This run uses the IHP SG13G2 PDK with a modified .lib file. The gates' delay, capacitance and power values were changed, so the results differ from those of the original IHP SG13G2. The other PDK files (.lef, .gds, wire RC) are unchanged.

==> src/rtl/fp_div_seq.sv <==
// fp_div_seq: iterative IEEE-754 single-precision divider, one quotient bit per cycle.
// Round-to-zero by default; defining FP_DIV_RNE_EN selects round-to-nearest-even.
module fp_div_seq #(
  parameter int ITER = 26
) (
  input  logic        clk,
  input  logic        rst,
  input  logic        start,
  input  logic [31:0] a,
  input  logic [31:0] b,
  output logic        busy,
  output logic        done,
  output logic [31:0] result,
  output logic        dz
);
  typedef enum logic [2:0] {IDLE, CHECK, DIV, PACK, DONE} state_t;
  state_t state, state_nx;
  logic [31:0] a_r, b_r;
  logic sign;
  logic signed [9:0] e;
  logic [24:0] rem;
  logic [23:0] dvs;
  logic [ITER-1:0] q;
  logic [4:0] cnt;
  logic [7:0] ea, eb;
  logic a_nan, b_nan, a_inf, b_inf, a_zero, b_zero, special, sg, spec_dz;
  logic [31:0] spec_res, pack_res;
  logic ge;
  logic [23:0] diff;
  logic [22:0] mant;
  logic [23:0] fr;
  logic signed [9:0] en, er;
  logic up;
  assign ea = a_r[30:23];
  assign eb = b_r[30:23];
  assign sg = a_r[31] ^ b_r[31];
  assign a_nan = (&ea) & (|a_r[22:0]);
  assign b_nan = (&eb) & (|b_r[22:0]);
  assign a_inf = (&ea) & ~(|a_r[22:0]);
  assign b_inf = (&eb) & ~(|b_r[22:0]);
  assign a_zero = ea == 8'd0;
  assign b_zero = eb == 8'd0;
  assign special = (&ea) | (&eb) | a_zero | b_zero;
  assign spec_res = (a_nan | b_nan | (a_inf & b_inf) | (a_zero & b_zero)) ? 32'h7F800001 :
                    (a_inf | b_zero) ? {sg, 8'hFF, 23'd0} : {sg, 31'd0};
  assign spec_dz = b_zero & ~a_zero & ~(&ea);
  assign ge = rem >= {1'b0, dvs};
  assign diff = rem[23:0] - dvs;
  // A leading zero quotient bit means a/b < 1: normalise by one position.
  assign mant = q[ITER-1] ? q[ITER-2:ITER-24] : q[ITER-3:ITER-25];
  assign en = q[ITER-1] ? e : e - 10'sd1;
`ifdef FP_DIV_RNE_EN
  logic guard, sticky;
  assign guard = q[ITER-1] ? q[ITER-25] : q[ITER-26];
  assign sticky = (q[ITER-1] & q[ITER-26]) | (|rem);
  assign up = guard & (sticky | mant[0]);
`else
  assign up = 1'b0;
`endif
  assign fr = {1'b0, mant} + {23'd0, up};
  assign er = fr[23] ? en + 10'sd1 : en;
  assign pack_res = er >= 10'sd255 ? {sign, 8'hFF, 23'd0} :
                    er <= 10'sd0 ? {sign, 31'd0} : {sign, er[7:0], fr[22:0]};
  assign busy = state != IDLE;
  assign done = state == DONE;
  always_comb begin
    state_nx = state;
    case (state)
      IDLE:    state_nx = start ? CHECK : IDLE;
      CHECK:   state_nx = special ? DONE : DIV;
      DIV:     state_nx = cnt == 5'(ITER-1) ? PACK : DIV;
      PACK:    state_nx = DONE;
      default: state_nx = IDLE;
    endcase
  end
  always_ff @(posedge clk or posedge rst)
    if (rst) state <= IDLE;
    else state <= state_nx;
  always_ff @(posedge clk or posedge rst)
    if (rst) begin
      a_r <= '0;
      b_r <= '0;
      sign <= 1'b0;
      e <= '0;
      rem <= '0;
      dvs <= '0;
      q <= '0;
      cnt <= '0;
      result <= '0;
      dz <= 1'b0;
    end else begin
      if (state == IDLE && start) begin
        a_r <= a;
        b_r <= b;
      end
      if (state == CHECK) begin
        sign <= sg;
        e <= $signed({2'b00, ea} - {2'b00, eb} + 10'd127);
        rem <= {2'b01, a_r[22:0]};
        dvs <= {1'b1, b_r[22:0]};
        q <= '0;
        cnt <= '0;
        if (special) begin
          result <= spec_res;
          dz <= spec_dz;
        end
      end
      if (state == DIV) begin
        rem <= ge ? {diff, 1'b0} : {rem[23:0], 1'b0};
        q <= {q[ITER-2:0], ge};
        cnt <= cnt + 5'd1;
      end
      if (state == PACK) begin
        result <= pack_res;
        dz <= 1'b0;
      end
    end
endmodule

==> config.mk <==
export PLATFORM = ihp-sg13g2
export DESIGN_NAME = fp_div_seq
export DESIGN_NICKNAME = d
export VERILOG_FILES = /design/src/rtl/fp_div_seq.sv
export SDC_FILE = /design/constraint.sdc
export NUM_CORES = 1
export LEC_CHECK = 0
export BUFFER_PORTS_ARGS = -buffer_cell sg13g2_buf_2
export CAP_MARGIN = 0
export CORE_UTILIZATION = 35
export CTS_CLUSTER_SIZE = 6
export DETAILED_ROUTE_END_ITERATION = 12
export GPL_TIMING_DRIVEN = 0
export LIB_FILES = /design/modified/sg13g2_stdcell_typ_1p20V_25C.lib
export SETUP_SLACK_MARGIN = 0.05
export SLEW_MARGIN = 20
export SYNTH_ARGS = -nofsm -noshare
export SYNTH_HDL_FRONTEND = slang
export SYNTH_SLANG_ARGS = --single-unit
==> constraint.sdc <==
create_clock -name clk -period 4.8 [get_ports clk]
set_clock_uncertainty 0.1 [all_clocks]
set_input_delay 0.24 -clock clk [delete_from_list [all_inputs] [get_ports clk]]
set_output_delay 0.24 -clock clk [all_outputs]
set_load 0.05 [all_outputs]
==> ihp-sg13g2_excerpts/config.mk <==
# From ihp-sg13g2/config.mk (excerpt)
# A value set with ?= is a default, which the design's own settings replace.
export DONT_USE_CELLS += \
sg13g2_lgcp_1 \
sg13g2_sighold \
sg13g2_slgcp_1 \
sg13g2_dfrbp_2
export CORE_MARGIN ?= 17.5
export PLACE_DENSITY ?= 0.65
export MIN_ROUTING_LAYER    ?= Metal2
export MAX_ROUTING_LAYER    ?= Metal5
==> ihp-sg13g2_excerpts/tech.lef <==
# From ihp-sg13g2/lef/sg13g2_tech.lef (excerpt)
LAYER Metal1
  TYPE ROUTING ;
  DIRECTION HORIZONTAL ;
  PITCH 0.42 ;
  WIDTH 0.16 ;
END Metal1
LAYER Metal2
  TYPE ROUTING ;
  DIRECTION VERTICAL ;
  PITCH 0.48 ;
  WIDTH 0.20 ;
END Metal2
LAYER Metal3
  TYPE ROUTING ;
  DIRECTION HORIZONTAL ;
  PITCH 0.42 ;
  WIDTH 0.20 ;
END Metal3
LAYER Metal4
  TYPE ROUTING ;
  DIRECTION VERTICAL ;
  PITCH 0.48 ;
  WIDTH 0.20 ;
END Metal4
LAYER Metal5
  TYPE ROUTING ;
  DIRECTION HORIZONTAL ;
  PITCH 0.42 ;
  WIDTH 0.20 ;
END Metal5
# From ihp-sg13g2/lef/sg13g2_stdcell.lef (excerpt)
SITE CoreSite
  CLASS CORE ;
  SIZE 0.48 BY 3.78 ;
END CoreSite
==> ihp-sg13g2_excerpts/setRC.tcl <==
# From ihp-sg13g2/setRC.tcl (excerpt)
# Resistance in kohm and capacitance in pF, per um of wire. Final timing uses extracted values instead.
set_layer_rc -layer Metal2 -resistance 2.53519E-03 -capacitance 1.69121E-04
set_layer_rc -layer Metal3 -resistance 1.54329E-03 -capacitance 1.82832E-04
set_layer_rc -layer Metal4 -resistance 6.31424E-04 -capacitance 1.66454E-04
set_layer_rc -layer Metal5 -resistance 6.84051E-04 -capacitance 8.57431E-05
set_wire_rc -signal -resistance 2.07259E-03 -capacitance 1.73072E-04
set_wire_rc -clock -resistance 2.48603E-03 -capacitance 1.44812E-04
==> ihp-sg13g2_excerpts/modified/cells.lib <==
/* Modified .lib (not the original IHP SG13G2 values) */
/* An excerpt, not the whole library; the values are the modified ones that the flow read. Cells:
   for some kinds of gate, the type with the most total area after synthesis of the first run. It
   also covers part of the worst setup path after synthesis of the first run. Delay tables are given
   for some arcs of that path, cut to the rows and columns near its slews and loads. Where several
   tables fit an arc's edges, the slowest sets its delay; tables that set no delay on this path are
   left out. The other tables are samples, cut to their first index points. Everything else is left
   out. */
/* /design/modified/sg13g2_stdcell_typ_1p20V_25C.lib (modified) */
library (sg13g2_stdcell_typ_1p20V_25C) {
  delay_model : table_lookup;
  capacitive_load_unit (1,pf);
  leakage_power_unit : "1pW";
  time_unit : "1ns";
  voltage_unit : "1V";
  nom_voltage : 1.2;
  power_lut_template (POWER_7x7ds1) {
    variable_1 : input_transition_time;
    variable_2 : total_output_net_capacitance;
  }
  lu_table_template (TIMING_DELAY_7x7ds1) {
    variable_1 : input_net_transition;
    variable_2 : total_output_net_capacitance;
  }
  power_lut_template (passive_POWER_7x1ds1) {
    variable_1 : input_transition_time;
  }
  cell (sg13g2_a22oi_1) {
    area : 10.8486;
    cell_leakage_power : 334.665;
    pin (Y) {
      direction : "output";
      function : "!((A1*A2)+(B1*B2))";
      timing () {
        related_pin : "A1";
        timing_sense : negative_unate;
        timing_type : combinational;
        when : "(A2 * B1)";
        cell_fall (TIMING_DELAY_7x7ds1) {
          index_1 ("0.0186, 0.0966");
          index_2 ("0.001, 0.0234");
          values ( \
            "0.0467132, 0.146653", \
            "0.0798905, 0.190794" \
          );
        }
      }
    }
    pin (A1) {
      direction : "input";
      capacitance : 0.0033519;
    }
    pin (A2) {
      direction : "input";
      capacitance : 0.00334335;
    }
    pin (B1) {
      direction : "input";
      capacitance : 0.0032809;
    }
    pin (B2) {
      direction : "input";
      capacitance : 0.00325662;
    }
  }
  cell (sg13g2_and2_1) {
    area : 9.072;
    cell_leakage_power : 327.512;
    pin (X) {
      direction : "output";
      function : "(A*B)";
      timing () {
        related_pin : "A";
        timing_sense : positive_unate;
        timing_type : combinational;
        cell_rise (TIMING_DELAY_7x7ds1) {
          index_1 ("0.0186, 0.0966, 0.174");
          index_2 ("0.001, 0.0234");
          values ( \
            "0.0696124, 0.141836", \
            "0.103412, 0.176657", \
            "0.125592, 0.199705" \
          );
        }
      }
    }
    pin (A) {
      direction : "input";
      capacitance : 0.00266969;
    }
    pin (B) {
      direction : "input";
      capacitance : 0.00266293;
    }
  }
  cell (sg13g2_buf_1) {
    area : 7.2576;
    cell_leakage_power : 141.206;
    pin (X) {
      direction : "output";
      function : "A";
    }
    pin (A) {
      direction : "input";
      capacitance : 0.0028066;
    }
  }
  cell (sg13g2_buf_16) {
    area : 45.36;
    pin (X) {
      direction : "output";
      function : "A";
      timing () {
        related_pin : "A";
        timing_sense : positive_unate;
        timing_type : combinational;
        cell_rise (TIMING_DELAY_7x7ds1) {
          index_1 ("0.0186, 0.0966");
          index_2 ("0.001, 0.3744");
          values ( \
            "0.0531711, 0.123445", \
            "0.0889295, 0.160337" \
          );
        }
      }
    }
    pin (A) {
      direction : "input";
      capacitance : 0.0211419;
    }
  }
  cell (sg13g2_dfrbpq_1) {
    area : 48.9888;
    cell_leakage_power : 770.879;
    pin (Q) {
      direction : "output";
      function : "IQ";
      timing () {
        related_pin : "CLK";
        timing_sense : non_unate;
        timing_type : rising_edge;
        cell_rise (TIMING_DELAY_7x7ds1) {
          index_1 ("0.0186, 0.0966");
          index_2 ("0.0234, 0.039, 0.0648");
          values ( \
            "0.285807, 0.341685, 0.434397", \
            "0.335016, 0.391043, 0.483293" \
          );
        }
      }
    }
    pin (CLK) {
      direction : "input";
      capacitance : 0.00290816;
      internal_power () {
        rise_power (passive_POWER_7x1ds1) {
          index_1 ("0.0186, 0.0966, 0.174");
          values ( \
            "0.0217622, 0.0210012, 0.0210532" \
          );
        }
      }
    }
    pin (D) {
      direction : "input";
      capacitance : 0.0014906;
    }
    pin (RESET_B) {
      direction : "input";
      capacitance : 0.00534099;
    }
    ff (IQ,IQN) {
      clear : "RESET_B'";
      clocked_on : "CLK";
      next_state : "D";
    }
  }
  cell (sg13g2_inv_1) {
    area : 5.4432;
    cell_leakage_power : 98.915;
    pin (Y) {
      direction : "output";
      function : "!(A)";
    }
    pin (A) {
      direction : "input";
      capacitance : 0.00263805;
    }
  }
  cell (sg13g2_inv_8) {
    area : 18.144;
    pin (Y) {
      direction : "output";
      function : "!(A)";
      timing () {
        related_pin : "A";
        timing_sense : negative_unate;
        timing_type : combinational;
        cell_fall (TIMING_DELAY_7x7ds1) {
          index_1 ("0.0966, 0.174, 0.3294");
          index_2 ("0.001, 0.1872");
          values ( \
            "0.0376126, 0.142642", \
            "0.0468508, 0.183717", \
            "0.058348, 0.245161" \
          );
        }
      }
    }
    pin (A) {
      direction : "input";
      capacitance : 0.0206546;
    }
  }
  cell (sg13g2_mux2_1) {
    area : 18.144;
    cell_leakage_power : 549.336;
    pin (X) {
      direction : "output";
      function : "(!S*A0)+(S*A1)";
      timing () {
        related_pin : "A0";
        timing_sense : positive_unate;
        timing_type : combinational;
        cell_rise (TIMING_DELAY_7x7ds1) {
          index_1 ("0.0186, 0.0966, 0.174");
          index_2 ("0.001, 0.0234, 0.039");
          values ( \
            "0.0785401, 0.148746, 0.192875", \
            "0.113845, 0.184382, 0.228606", \
            "0.13787, 0.209294, 0.253661" \
          );
        }
      }
      internal_power () {
        related_pin : "S";
        rise_power (POWER_7x7ds1) {
          index_1 ("0.0186, 0.0966");
          index_2 ("0.001, 0.0234");
          values ( \
            "0.0169736, 0.0176853", \
            "0.0168028, 0.0174784" \
          );
        }
      }
    }
    pin (A0) {
      direction : "input";
      capacitance : 0.00280836;
    }
    pin (A1) {
      direction : "input";
      capacitance : 0.00291346;
    }
    pin (S) {
      direction : "input";
      capacitance : 0.00510081;
    }
  }
  cell (sg13g2_nand2_1) {
    area : 7.2576;
    cell_leakage_power : 132.43;
    pin (Y) {
      direction : "output";
      function : "!(A*B)";
    }
    pin (A) {
      direction : "input";
      capacitance : 0.00346312;
    }
    pin (B) {
      direction : "input";
      capacitance : 0.00357374;
    }
  }
  cell (sg13g2_nand2_2) {
    area : 10.8864;
    pin (Y) {
      direction : "output";
      function : "!(A*B)";
      timing () {
        related_pin : "A";
        timing_sense : negative_unate;
        timing_type : combinational;
        cell_fall (TIMING_DELAY_7x7ds1) {
          index_1 ("0.0186, 0.0966");
          index_2 ("0.001, 0.0468");
          values ( \
            "0.0208192, 0.0963652", \
            "0.0364982, 0.127414" \
          );
        }
      }
    }
    pin (A) {
      direction : "input";
      capacitance : 0.00670994;
    }
    pin (B) {
      direction : "input";
      capacitance : 0.00685576;
    }
  }
  cell (sg13g2_nor2b_1) {
    area : 9.072;
    cell_leakage_power : 220.136;
    pin (Y) {
      direction : "output";
      function : "!(A+!B_N)";
    }
    pin (A) {
      direction : "input";
      capacitance : 0.00385899;
    }
    pin (B_N) {
      direction : "input";
      capacitance : 0.00299103;
    }
  }
  cell (sg13g2_nor4_2) {
    area : 21.7728;
    pin (Y) {
      direction : "output";
      function : "!(A+B+C+D)";
      timing () {
        related_pin : "A";
        timing_sense : negative_unate;
        timing_type : combinational;
        cell_rise (TIMING_DELAY_7x7ds1) {
          index_1 ("0.0966, 0.174");
          index_2 ("0.001, 0.0468, 0.078");
          values ( \
            "0.163992, 0.494544, 0.716594", \
            "0.183977, 0.517985, 0.740287" \
          );
        }
      }
    }
    pin (A) {
      direction : "input";
      capacitance : 0.00760172;
    }
    pin (B) {
      direction : "input";
      capacitance : 0.00754665;
    }
    pin (C) {
      direction : "input";
      capacitance : 0.00748712;
    }
    pin (D) {
      direction : "input";
      capacitance : 0.00730484;
    }
  }
  cell (sg13g2_o21ai_1) {
    area : 9.072;
    cell_leakage_power : 205.157;
    pin (Y) {
      direction : "output";
      function : "!((A1+A2)*B1)";
      timing () {
        related_pin : "A2";
        timing_sense : negative_unate;
        timing_type : combinational;
        cell_rise (TIMING_DELAY_7x7ds1) {
          index_1 ("0.0186, 0.0966");
          index_2 ("0.001, 0.0234");
          values ( \
            "0.061408, 0.227182", \
            "0.0922923, 0.264592" \
          );
        }
      }
      internal_power () {
        related_pin : "B1";
        rise_power (POWER_7x7ds1) {
          index_1 ("0.0186, 0.0966");
          index_2 ("0.001, 0.0234, 0.039");
          values ( \
            "0.00239933, 0.00312693, 0.00311613", \
            "0.00218205, 0.00279254, 0.00284775" \
          );
        }
      }
    }
    pin (A1) {
      direction : "input";
      capacitance : 0.00367499;
    }
    pin (A2) {
      direction : "input";
      capacitance : 0.00364125;
    }
    pin (B1) {
      direction : "input";
      capacitance : 0.0034985;
    }
  }
  cell (sg13g2_or3_1) {
    area : 12.7008;
    cell_leakage_power : 299.931;
    pin (X) {
      direction : "output";
      function : "(A+B+C)";
      timing () {
        related_pin : "A";
        timing_sense : positive_unate;
        timing_type : combinational;
        cell_rise (TIMING_DELAY_7x7ds1) {
          index_1 ("0.0186, 0.0966");
          index_2 ("0.001, 0.0234");
          values ( \
            "0.0813411, 0.166568", \
            "0.132857, 0.218581" \
          );
        }
      }
    }
    pin (A) {
      direction : "input";
      capacitance : 0.00230886;
    }
    pin (B) {
      direction : "input";
      capacitance : 0.00224959;
    }
    pin (C) {
      direction : "input";
      capacitance : 0.00213874;
    }
  }
  cell (sg13g2_xor2_1) {
    area : 14.5152;
    cell_leakage_power : 234.718;
    pin (X) {
      direction : "output";
      function : "(A^B)";
      timing () {
        related_pin : "B";
        timing_sense : positive_unate;
        timing_type : combinational;
        when : "!A";
        cell_fall (TIMING_DELAY_7x7ds1) {
          index_1 ("0.0186, 0.0966");
          index_2 ("0.001, 0.0234");
          values ( \
            "0.0623427, 0.109245", \
            "0.0863771, 0.134391" \
          );
        }
      }
    }
    pin (A) {
      direction : "input";
      capacitance : 0.00672197;
    }
    pin (B) {
      direction : "input";
      capacitance : 0.00600866;
    }
  }
}
Results with the modified .lib:
**Yosys cells after proc, flatten, opt, wreduce, memory -nomap -nowiden**

Cells that the tools add are included.

- Add/subtract/negate cells: 5
- Magnitude comparators: 3
- Equal/unequal tests: 5
- Muxes and demuxes: 23
- Bitwise operators: 20
- Reductions and logical operators: 13

Operators with widths:

| cell | count |
|---|---|
| 32-bit two-way mux | 4 |
| 31-bit two-way mux | 3 |
| 25-bit two-way mux | 3 |
| 26-bit two-way mux | 2 |
| 23-bit OR reduction | 2 |
| 25-bit by 24-bit >= comparator with 1-bit output | 1 |
| 24-bit subtractor | 1 |
| 23-bit two-way mux | 1 |
| 8-bit logical NOT | 2 |
| 8-bit AND reduction | 2 |
| 3-bit one-hot mux with 4 select lines | 1 |
| 9-bit by 8-bit adder with 10-bit output, second input constant | 1 |
| 10-bit by 9-bit >= comparator with 1-bit output, second input constant | 1 |
| 10-bit by 1-bit less-or-equal comparator with 1-bit output, second input constant | 1 |
| 10-bit two-way mux | 1 |
| 5-bit two-way mux | 2 |
| 10-bit by 2-bit subtractor with 10-bit output, second input constant | 1 |
| 8-bit by 8-bit subtractor with 9-bit output | 1 |
| 1-bit AND | 8 |
| 1-bit OR | 7 |
| 3-bit by 2-bit == test with 1-bit output, second input constant | 2 |
| 2-bit nonzero test | 3 |
| 5-bit by 1-bit adder with 5-bit output, second input constant | 1 |
| 5-bit == test, second input constant | 1 |
| other kinds (10) | 17 |

- Bits in registers: 191
- Input bits: 67
- Output and inout port bits: 35
- Word-level logic and storage cells: 80

**Longest topological paths before layout**

Gate-level depths: netlist of the first run.

- Word-level depth: 10
- Gate-level depth with buffers: 15
- Gate-level depth less buffers: 12

**Least setup slack after synthesis of the first run**

OpenSTA, ideal clock, no wires.

- Path kind: register to register
- From: register rem[2]
- To: register rem[10]
- Library setup time: 0.167 ns
- Arrival: 2.009 ns
- Data required time: 4.533 ns
- Path slack: 2.523 ns
- Cell stages (with the launch flop): 15
- Buffers on the path: 2
- Period minus slack after synthesis: 2.277 ns
- Cells stage by stage: dfrbpq_1 inv_8 a221oi_1 a221oi_1 o21ai_1 a21o_2 a22oi_1 nor4_2 a21oi_2 a22oi_1 buf_8 buf_16 nand2_2 xor2_1 o21ai_1

- Word-level cells in the longest chain between the ends: 3
- Elaborated cells on any way between the ends: 4
- Those cells by class: 1 x add/sub; 1 x order compare; 2 x mux

RTL lines:

| item | RTL line | RTL |
|---|---|---|
| start: declaration | 21 | `logic [24:0] rem;` |
| start signal: assignment | 99 | `rem <= {2'b01, a_r[22:0]};` |
| start signal: assignment | 109 | `rem <= ge ? {diff, 1'b0} : {rem[23:0], 1'b0};` |
| 24-bit subtractor or 25-bit by 24-bit >= comparator with 1-bit output (tied branches) | 48, 47 |  |
| 25-bit two-way mux (*) | 109 |  |
| 25-bit two-way mux (*) | 108 | `if (state == DIV) begin` |

Mark *: on every way between the ends. The rest lies on a longest branch, timed or not.
A chain may end at the register's enable or synchronous reset.

**Worst setup path in the final report of the first run**

- From: register rem[3]
- To: register rem[9]

The elaborated chain is that of the path after synthesis.

**Use of the excerpt's cells after synthesis of the first run**

Instances and area:

| library cell | count | area of all instances (µm²) |
|---|---|---|
| dfrbpq_1 | 191 | 9356.9 |
| mux2_1 | 123 | 2231.7 |
| o21ai_1 | 79 | 716.7 |
| a22oi_1 | 66 | 716.0 |
| nand2_1 | 73 | 529.8 |
| xor2_1 | 35 | 508.0 |
| inv_1 | 89 | 484.4 |
| buf_1 | 52 | 377.4 |
| nor2b_1 | 30 | 272.2 |
| nand2_2 | 19 | 206.8 |
| and2_1 | 12 | 108.9 |
| buf_16 | 2 | 90.7 |
| or3_1 | 4 | 50.8 |
| nor4_2 | 1 | 21.8 |
| inv_8 | 1 | 18.1 |
| other types (22) | 220 | 2278.9 |
| total | 997 | 17969.1 |

**Cell delays on the worst setup path before layout of the first run**

OpenSTA, ideal clock, no wires.

- Path kind: register to register
- Launch clock arrival: 0.0000 ns

Arc by arc:

| library cell | pins | edges | slew at the input (ns) | fanout | output load (pF) | arc delay (ns) | output arrival (ns) |
|---|---|---|---|---|---|---|---|
| dfrbpq_1 | CLK to Q | rise to rise | 0.0000 | 3 | 0.0277 | 0.2895 | 0.2895 |
| inv_8 | A to Y | rise to fall | 0.1553 | 3 | 0.0133 | 0.0532 | 0.3426 |
| a221oi_1 | B2 to Y | fall to rise | 0.0384 | 1 | 0.0033 | 0.1423 | 0.4849 |
| a221oi_1 | B2 to Y | rise to fall | 0.1177 | 4 | 0.0134 | 0.1509 | 0.6358 |
| o21ai_1 | A1 to Y | fall to rise | 0.1318 | 3 | 0.0096 | 0.1756 | 0.8114 |
| a21o_2 | A1 to X | rise to rise | 0.1443 | 4 | 0.0130 | 0.1695 | 0.9809 |
| a22oi_1 | A1 to Y | rise to fall | 0.0498 | 2 | 0.0117 | 0.1100 | 1.0909 |
| nor4_2 | A to Y | fall to rise | 0.1097 | 3 | 0.0164 | 0.2789 | 1.3698 |
| a21oi_2 | A2 to Y | rise to fall | 0.2428 | 2 | 0.0059 | 0.1176 | 1.4874 |
| a22oi_1 | A2 to Y | fall to rise | 0.0668 | 1 | 0.0108 | 0.1451 | 1.6325 |
| buf_8 | A to X | rise to rise | 0.1408 | 6 | 0.0574 | 0.1240 | 1.7565 |
| buf_16 | A to X | rise to rise | 0.0441 | 10 | 0.0682 | 0.0776 | 1.8340 |
| nand2_2 | A to Y | rise to fall | 0.0302 | 1 | 0.0059 | 0.0315 | 1.8655 |
| xor2_1 | B to X | fall to fall | 0.0267 | 1 | 0.0034 | 0.0700 | 1.9355 |
| o21ai_1 | A2 to Y | fall to rise | 0.0412 | 1 | 0.0015 | 0.0740 | 2.0095 |

- Arrival: 2.0095 ns
- Data required time: 4.5328 ns
- Path slack: 2.5233 ns

Results with the modified .lib:
==> impl_metrics.yaml, run 1 <==
timing:
  drv_fanout: 1
  tns_ns: 0
  hold_violations: 0
  slew_violations: 0
  rsz0062_at_grt: "false"
  slew_headroom: 0.815
  tightest_slew_ns: 0.463
  post-route-period-util: 0.613
  whs_ns: 0.205
  final.setup.worst_slack_ns: 1.86
  setup_violations: 0
  fin_crit_ns: 2.94
  max_freq_ghz: 0.340
route:
  vias: 7886
  postRouteAntennaNets: 0
  drc: 0
  routed_via_density: 6.16
  dr.pass1.iters: 4
  routed_wl_mm: 36.9
  drtIter0Drc: 432
  wl_per_cell_um: 28.8
placed_design:
  preCtsSetupSlack_ns: 1.86
  io_buffers: 101
  dp_hpwl_mm: 28.2
  gp_congestion: 0.500
worst_setup_path:
  endpoint_kind: "flop"
  worstPathBufferInverterCount: 3
  cpLargestDelayFamily: "compound AO/OA/AOI/OAI gates"
  r2r_setup_slack_ns: 1.86
  cp_max_fo: 8
  slowest_stage: "nor4_2"
  worstPathCellList: "nor2b_1, a221oi_1, a221oi_1, o21ai_1, a21o_2, a22oi_1, nor4_2, a21oi_2, a22oi_1, buf_8, buf_16, buf_1, nand2_2, xor2_1, o21ai_1"
  worst-setup-path-type: "reg2reg"
  r2r_cells: 15
  max_stage_delay_ns: 0.33
  crit_path_start_kind: "flop"
  required_ns: 4.91
  regToRegStartpoint: "rem[3]$_DFFE_PP0P_"
  rr_endpoint: "rem[9]$_DFFE_PP0P_"
  arrival_ns: 3.05
global_routing:
  grt_max_degree: 17
  grt_usage: 0.0711
  grt_pass1_wl_mm: 56.8
  grt_pass1_vias: 8320
  antenna_found_initial: 0
  grt_overflow: 0
floorplan:
  start_util: 0.356
  fp.coreArea_mm2: 0.0504
  die_area_mm2: 0.0684
  pin_count: 102
  die_h_um: 262
  core.rowCount: 59
  tapCellCount: 0
  die_w_um: 262
power_and_ir_drop:
  pwr_density_cell_mw_per_mm2: 565
  peakVddDrop_v: 0.00639
  leakage_uw: 3.21
final_layout:
  fillers: 2945
  drive_gt1_frac: 0.148
  final_nets: 1349
  diodes: 0
  area_delta_synth_final_pct: 22.1
run_status:
  status: "finished with violations"
  violations: "max-fanout violations"
cts:
  clock-sinks: 191
  cts-resized-gates: 0
  ctsHoldBuffers: 64
  htreeDepth: 5
  cts-root-buf: "buf_8"
  cts_setup_buffers: 0
  clk_pin_slew_ns: 0.03
  clkLatencyLatePin_ns: 0.39
  numCtsBuffers: 49
  tritoncts: "built"
  clockBufferDepth: 3
logic_synthesis:
  yosysWarnings: 1
  synth_seq_cells: 191
  synth_fp_nets: 1064
  ys_seq_area_frac: 0.521
  synthesis.area_mm2: 0.0180
  synth_cells: 997
  synth_area_per_cell_um2: 18.0
  synth-main-ff-cell: "dfrbpq_1"
  synth_cell_type_count: 37
flow_run:
  maxCapViolations: 0
worst_hold_path:
  hold_path.class: "in2async"
-- layout by cell type (no fill, tap or decap), types with 2 or more instances in the layout --
cell | Yosys | layout
a21o_1 | 6 | 6
a21oi_1 | 35 | 35
a21oi_2 | 3 | 3
a221oi_1 | 9 | 9
a22oi_1 | 66 | 66
and2_1 | 12 | 12
and3_1 | 3 | 3
buf_1 | 52 | 121
buf_16 | 2 | 18
buf_2 | 2 | 104
buf_8 | 1 | 34
dfrbpq_1 | 191 | 191
dlygate4sd3_1 | 0 | 64
inv_1 | 89 | 88
inv_2 | 4 | 5
mux2_1 | 123 | 123
nand2_1 | 73 | 73
nand2_2 | 19 | 19
nand2b_1 | 30 | 30
nand3_1 | 8 | 8
nand3b_1 | 4 | 4
nand4_1 | 11 | 11
nor2_1 | 36 | 36
nor2b_1 | 30 | 30
nor2b_2 | 2 | 2
nor3_1 | 16 | 16
nor4_1 | 17 | 17
o21ai_1 | 79 | 79
or2_1 | 2 | 2
or3_1 | 4 | 4
xnor2_1 | 27 | 27
xor2_1 | 35 | 35
-- stage by stage --
step | instances | power [uW] | cell area, um2 | utilization
5_1_grt | 1281 | 12800 | 21900 | 0.435
2_1_floorplan | 997 | 9230 | 18000 | -
3_5_place_dp | 1167 | 9990 | 19400 | 0.385
6_report | 1281 | 12400 | 21900 | 0.435
4_1_cts | 1281 | 12400 | 21900 | 0.435
3_3_place_gp | 1098 | 9860 | 18900 | 0.375
-- routing by layer --
layer,up-vias,track usage,wire [um],share of wire
Metal1,4149,-,-,-
Metal2,3620,0.172,19400,0.53
Metal3,115,0.118,16900,0.46
Metal4,2,0,593,0.016
Metal5,-,0,2,0.000054
-- logic make-up (layout without fill, tap and decap cells) --
logic type | after synthesis | after routing | synth area share
flops | 191 | 191 | 0.521
compound gates | 199 | 199 | 0.112
simple gates | 270 | 270 | 0.134
buf+inv | 151 | 435 | 0.0580
xor+xnor | 62 | 62 | 0.0501
mux | 124 | 124 | 0.125
-- sequential cells by signal, indices dropped and copies added (netlist names) --
signal	flops
q	26
sign	1
b_r	32
a_r	32
dvs	24
rem	25
result	32
e	10
dz	1
cnt	5
state	3
-- final cells by class --
class / instances / area [um2] / area share
flip-flops and latches: 191 / 9360 / 0.426
inverters: 94 / 533 / 0.0243
multi-input cells: 655 / 7570 / 0.345
repair buffers: 234 / 2460 / 0.112
plain buffers: 57 / 510 / 0.0232
clock buffers: 50 / 1510 / 0.0689
-- worst register-to-register path, delay by kind of cell (launching register included) --
| kind | cells | stage delay [ns] |
|---|---|---|
| AOI/OAI and AO/OA | 8 | 1.28 |
| and+or+nand+nor | 3 | 0.51 |
| buffers and inverters | 3 | 0.48 |
| DFF | 1 | 0.32 |
| xor gates and xnor gates | 1 | 0.09 |
-- how the worst max path moves through the flow --
stage / startpoint / to / slack (ns) / cells after the start
2_1_floorplan: rst / a_r[0]$_DFFE_PP0P_ / 2.01 / 1
3_3_place_gp: rst / result[6]$_DFFE_PP0P_ / 1.10 / 2
3_5_place_dp: rem[3]$_DFFE_PP0P_ / rem[2]$_DFFE_PP0P_ / 1.86 / 15
4_1_cts: rem[2]$_DFFE_PP0P_ / rem[9]$_DFFE_PP0P_ / 1.85 / 15
5_1_grt: rem[3]$_DFFE_PP0P_ / rem[9]$_DFFE_PP0P_ / 1.61 / 15
6_report: rem[3]$_DFFE_PP0P_ / rem[9]$_DFFE_PP0P_ / 1.86 / 15
-- cells in the mapped netlist (3+ instances only) --
| cell type | number | area [um2] |
|---|---|---|
| xor2_1 | 35 | 508 |
| a21oi_1 | 35 | 318 |
| nand2_2 | 19 | 207 |
| o21ai_1 | 79 | 717 |
| nand4_1 | 11 | 120 |
| nand3_1 | 8 | 72.6 |
| nand3b_1 | 4 | 50.8 |
| inv_1 | 89 | 484 |
| or3_1 | 4 | 50.8 |
| nand2b_1 | 30 | 272 |
| a21o_1 | 6 | 76.2 |
| inv_2 | 4 | 29.0 |
| nor4_1 | 17 | 185 |
| a22oi_1 | 66 | 716 |
| nand2_1 | 73 | 530 |
| xnor2_1 | 27 | 392 |
| nor2_1 | 36 | 261 |
| a21oi_2 | 3 | 43.5 |
| mux2_1 | 123 | 2230 |
| nor3_1 | 16 | 145 |
| and2_1 | 12 | 109 |
| and3_1 | 3 | 38.1 |
| nor2b_1 | 30 | 272 |
| a221oi_1 | 9 | 131 |
| buf_1 | 52 | 377 |
| dfrbpq_1 | 191 | 9360 |
-- where the power goes --
group | internal [uW] | switching, uW
Clock | 1830 | 550
Combinational | 2040 | 1560
Sequential | 6000 | 428
(Power assumes the default switching activity.)
==> run 2: changes to the inputs <==
- clock period: 4.8 -> 2.92 ns (I/O delays scaled with it)
Results with the modified .lib:
==> impl_metrics.yaml, run 2 (synthesis results as in run 1) <==
run_status:
  status: "finished with violations"
  violations: "max-fanout violations"
final_layout:
  final_nets: 1355
  fillers: 2938
  area_delta_synth_final_pct: 22.5
  final_common_cell: "dfrbpq_1"
  final_cell_mix: "dfrbpq_1, buf_1, mux2_1"
  drive_gt1_frac: 0.151
  diodes: 0
  largestRegisters: "a_r (32), b_r (32), result (32)"
  post-route-util: 0.437
power_and_ir_drop:
  leakage_uw: 3.20
  peakVddDrop_v: 0.0125
  pwr_density_cell_mw_per_mm2: 931
cts:
  htreeDepth: 5
  clockBufferDepth: 3
  numCtsBuffers: 49
  clock-sinks: 191
  clkLatencyLatePin_ns: 0.39
  clk_pin_slew_ns: 0.03
  tritoncts: "built"
  cts-root-buf: "buf_8"
timing:
  drv_fanout: 1
  whs_ns: 0.112
  max_freq_ghz: 0.373
  tightest_slew_ns: 0.463
  post-route-period-util: 0.919
  fin_crit_ns: 2.68
  hold_violations: 0
  rsz0062_at_grt: "false"
  setup_violations: 0
  slew_headroom: 0.815
  slew_violations: 0
worst_setup_path:
  arrival_ns: 2.79
  cp_max_fo: 8
  endpoint_kind: "flop"
  required_ns: 3.03
  worst-setup-path-type: "reg2reg"
  crit_path_start_kind: "flop"
floorplan:
  start_util: 0.356
  die_h_um: 262
  pin_count: 102
  tapCellCount: 0
  die_area_mm2: 0.0684
  core.rowCount: 59
  die_w_um: 262
  fp.coreArea_mm2: 0.0504
route:
  drc: 0
  wl_metal3_mm: 17.0
  drtIter0Drc: 419
  wl_per_cell_um: 28.8
  route.metal4.wl_um: 733
  vias: 7915
  wl_metal2_mm: 19.3
  routed_wl_mm: 37.0
  dr.pass1.iters: 5
  routed_via_density: 6.15
  postRouteAntennaNets: 0
placed_design:
  dp_hpwl_mm: 28.2
  io_buffers: 101
  gp_congestion: 0.500
global_routing:
  grt_pass1_wl_mm: 56.8
  antenna_found_initial: 0
  grt_pass1_vias: 8320
  grt_max_degree: 17
  grt_overflow: 0
  grt_usage: 0.0711
flow_run:
  maxCapViolations: 0
worst_hold_path:
  hold_path.class: "in2async"
run 2: cell types whose count changed in the layout (fill, tap and decap cells not counted):
cell / before / now
buf_1: 121 / 125
a21oi_1: 35 / 34
a21oi_2: 3 / 4
buf_2: 104 / 105
buf_4: 0 / 1
dfrbpq_1: 191 / 190
dfrbpq_2: 0 / 1
run 2: layout make-up:
class / instances / area (um2) / area share
clock buffer: 50 / 1510 / 0.0688
multi-input combinational: 655 / 7580 / 0.344
timing repair buffer: 240 / 2510 / 0.114
buffer: 57 / 510 / 0.0232
inverter: 94 / 533 / 0.0242
sequential: 191 / 9360 / 0.425
run 2: final timing paths:
| path | from | end | slack (ns) | cells past startpoint |
|---|---|---|---|---|
| max in group asynchronous | rst | a_r[10]$_DFFE_PP0P_ | 1.60 | 7 |
| worst min-delay path | rst | a_r[19]$_DFFE_PP0P_ | 0.11 | 3 |
| worst max register to register | rem[2]$_DFFE_PP0P_ | rem[2]$_DFFE_PP0P_ | 0.24 | 15 |
| worst min register to register | sign$_DFFE_PP0P_ | sign$_DFFE_PP0P_ | 0.25 | 2 |
| min in group clk | start | b_r[29]$_DFFE_PP0P_ | 0.17 | 5 |
| worst max-delay path | rem[2]$_DFFE_PP0P_ | rem[2]$_DFFE_PP0P_ | 0.24 | 15 |
run 2: where the power goes:
part,total (uW),internal (uW),switching [uW]
Combinational,6010,3430,2590
Clock,3920,3010,903
Sequential,10600,9870,699
Total,20500,16300,4190
run 2: critical path, cell delays in order (launching register included):
cell,delay [ns]
dfrbpq_1,0.32
inv_8,0.06
a221oi_1,0.15
a221oi_1,0.15
o21ai_1,0.23
a21o_2,0.22
a21oi_1,0.13
nor4_2,0.27
a21oi_2,0.12
a22oi_1,0.15
buf_8,0.14
buf_16,0.07
buf_2,0.17
nand2_2,0.06
xor2_1,0.08
o21ai_1,0.08
run 2: metrics by stage:
| step | total power [uW] | TNS [ns] | area (um2) | instances | setup slack (ns) |
|---|---|---|---|---|---|
| floorplan | 15200 | 0 | 18000 | 997 | 0.222 |
| global placement | 16200 | -125.15 | 18900 | 1098 | -0.690 |
| detailed placement | 16400 | -0.0455 | 19400 | 1167 | -0.0166 |
| CTS | 20400 | 0 | 22000 | 1281 | 0.0902 |
| global route | 21200 | 0 | 22000 | 1287 | 0.0853 |
| finish | 20500 | 0 | 22000 | 1287 | 0.238 |
run 2: what timing repair did:
item | CTS | global route
endpoints found under the hold margin | 64 | 0
hold buffers | 64 | 0
pin swaps | 0 | 3
endpoints found under the setup margin | 16 | 16
resized for setup | 2 | 3
cloned | 0 | 0
setup buffers | 0 | 6
run 2: layer usage:
| layer | track usage | part of all wire | vias up |
|---|---|---|---|
| Metal1 | - | - | 4162 |
| Metal2 | 0.172 | 0.52 | 3640 |
| Metal3 | 0.118 | 0.46 | 113 |
| Metal4 | 0 | 0.020 | 0 |
| Metal5 | 0 | 0 | - |
==> run 3: changes to the inputs <==
- ABC_AREA: default -> 1
Results with the modified .lib:
==> impl_metrics.yaml, run 3 <==
floorplan:
  core.rowCount: 60
  tapCellCount: 0
  die_h_um: 266
  start_util: 0.357
  fp.coreArea_mm2: 0.0521
  die_w_um: 266
  die_area_mm2: 0.0705
  pin_count: 102
run_status:
  violations: "max-fanout violations"
  status: "finished with violations"
timing:
  hold_violations: 0
  tightest_slew_ns: 0.421
  post-route-period-util: 0.892
  max_freq_ghz: 0.384
  setup_violations: 0
  fin_crit_ns: 2.60
  slew_headroom: 0.832
  drv_fanout: 1
  final.setup.worst_slack_ns: 0.316
  slew_violations: 0
  rsz0062_at_grt: "false"
logic_synthesis:
  synth_top_area_cell: "dfrbpq_1"
  synth_area_per_cell_um2: 14.9
  synth_seq_cells: 191
  synth.area.top_cells: "dfrbpq_1, nand2_1, o21ai_1"
  synth-main-ff-cell: "dfrbpq_1"
  synth_top_area_frac: 0.503
  synth_fp_nets: 1316
  ys_seq_area_frac: 0.503
  synth_cell_type_count: 27
  synth_commonest_cells: "nand2_1, inv_1, dfrbpq_1"
  synthesis.area_mm2: 0.0186
  yosysMostFrequentCell: "nand2_1"
  yosysWarnings: 1
  synth_cells: 1249
route:
  wl_per_cell_um: 25.6
  wl_metal2_mm: 20.7
  drtIter0Drc: 489
  vias: 8981
  route.metal4.wl_mm: 1.48
  wl_metal3_mm: 17.4
  postRouteAntennaNets: 0
  drc: 0
  routed_wl_mm: 39.6
  routed_via_density: 5.81
  dr.pass1.iters: 4
cts:
  clockBufferDepth: 3
  cts-root-buf: "buf_8"
  clk_pin_slew_ns: 0.03
  numCtsBuffers: 49
  clkLatencyLatePin_ns: 0.40
  htreeDepth: 5
  clock-sinks: 191
  tritoncts: "built"
worst_setup_path:
  regToRegStartpoint: "rem[1]$_DFFE_PP0P_"
  crit_path_start_kind: "flop"
  worst-setup-path-type: "reg2reg"
  endpoint_kind: "flop"
  max_stage_delay_ns: 0.28
  slowest_stage: "dfrbpq_1"
  rr_endpoint: "rem[16]$_DFFE_PP0P_"
  arrival_ns: 2.74
  cpLargestDelayFamily: "simple AND/OR/NAND/NOR gates"
  required_ns: 3.05
  r2r_cells: 34
  worstPathBufferInverterCount: 5
  cp_max_fo: 8
  r2r_setup_slack_ns: 0.32
worst_hold_path:
  hold_path.class: "in2reg"
  hp-start: "start"
  whs_path_depth: 5
  hold_path_end: "b_r[25]$_DFFE_PP0P_"
final_layout:
  final_cell_area_mm2: 0.0227
  largestRegisters: "a_r (32), b_r (32), result (32)"
  final_cell_mix: "nand2_1, inv_1, dfrbpq_1"
  area_delta_synth_final_pct: 21.9
  final_common_cell: "nand2_1"
  diodes: 0
  final_nets: 1613
  post-route-util: 0.435
  drive_gt1_frac: 0.123
placed_design:
  dp_hpwl_mm: 30.8
  placed_cell_area_mm2: 0.0201
  gp_congestion: 0.495
  preCtsSetupSlack_ns: 0.0824
  io_buffers: 101
global_routing:
  grt_overflow: 0
  grt_usage: 0.0746
  grt_pass1_vias: 9271
  antenna_found_initial: 0
  grt_pass1_wl_mm: 61.2
  grt_max_degree: 17
flow_run:
  maxCapViolations: 0
power_and_ir_drop:
  peakVddDrop_v: 0.0208
  power_uw: 19900
  leakage_uw: 3.27
  pwr_density_cell_mw_per_mm2: 879
-- run 3: cell families (layout without fill, tap and decap cells) --
kind of cell,count (synthesis),count (layout),synth area share
buffers and inverters,281,577,0.0930
flip-flops,191,191,0.503
AND/OR/NAND/NOR,477,477,0.206
AO/OA/AOI/OAI,182,182,0.0934
multiplexers,67,67,0.0653
XOR/XNOR,51,51,0.0398
-- run 3: worst max-delay path by stage --
stage / start / to / cells after the start
CTS: dvs[1]$_DFFE_PP0P_ / rem[9]$_DFFE_PP0P_ / 34
finish: rem[1]$_DFFE_PP0P_ / rem[16]$_DFFE_PP0P_ / 34
floorplan: rst / a_r[0]$_DFFE_PP0P_ / 1
detailed placement: dvs[1]$_DFFE_PP0P_ / rem[1]$_DFFE_PP0P_ / 33
global placement: rst / a_r[20]$_DFFE_PP0P_ / 2
global route: dvs[1]$_DFFE_PP0P_ / rem[9]$_DFFE_PP0P_ / 34
-- run 3: worst register-to-register path: cells and delay by family (launching register included) --
kind	cells	stage delay (ns)
XOR/XNOR	1	0.11
buffers and inverters	5	0.46
flip-flops	1	0.28
AND/OR/NAND/NOR	28	1.53
-- run 3: metal layers --
layer,vias to the layer above,global-route usage,share of wire
Metal5,-,0,0
Metal4,0,0.00158,0.037
Metal3,215,0.119,0.44
Metal2,4089,0.184,0.52
Metal1,4677,-,-
-- run 3: through the flow --
stage | instances | hold WS [ns] | setup TNS [ns]
floorplan | 1249 | 0.190 | 0
global placement | 1350 | 0.230 | -120.92
detailed placement | 1429 | 0.234 | 0
CTS | 1543 | 0.151 | 0
global route | 1545 | 0.159 | 0
finish | 1545 | 0.174 | 0
-- run 3: power breakdown --
| part | switching (uW) | internal, uW |
|---|---|---|
| Sequential | 515 | 9780 |
| Clock | 899 | 3010 |
| Combinational | 2840 | 2880 |
-- run 3: layout make-up --
| cell class | instances | area (um2) |
|---|---|---|
| fill | 3140 | 29500 |
| clock buffer | 50 | 1510 |
| buffer | 50 | 463 |
| inverter | 231 | 1270 |
| sequential | 191 | 9360 |
| timing repair buffer | 246 | 2560 |
| multi-input combinational | 777 | 7520 |
-- run 3: repair_timing --
| action | in CTS | in global routing |
|---|---|---|
| hold buffers | 64 | 0 |
| gates resized for setup | 0 | 5 |
| setup buffers | 0 | 2 |
| endpoints found under the hold margin | 64 | 0 |
| setup endpoints to repair | 0 | 18 |
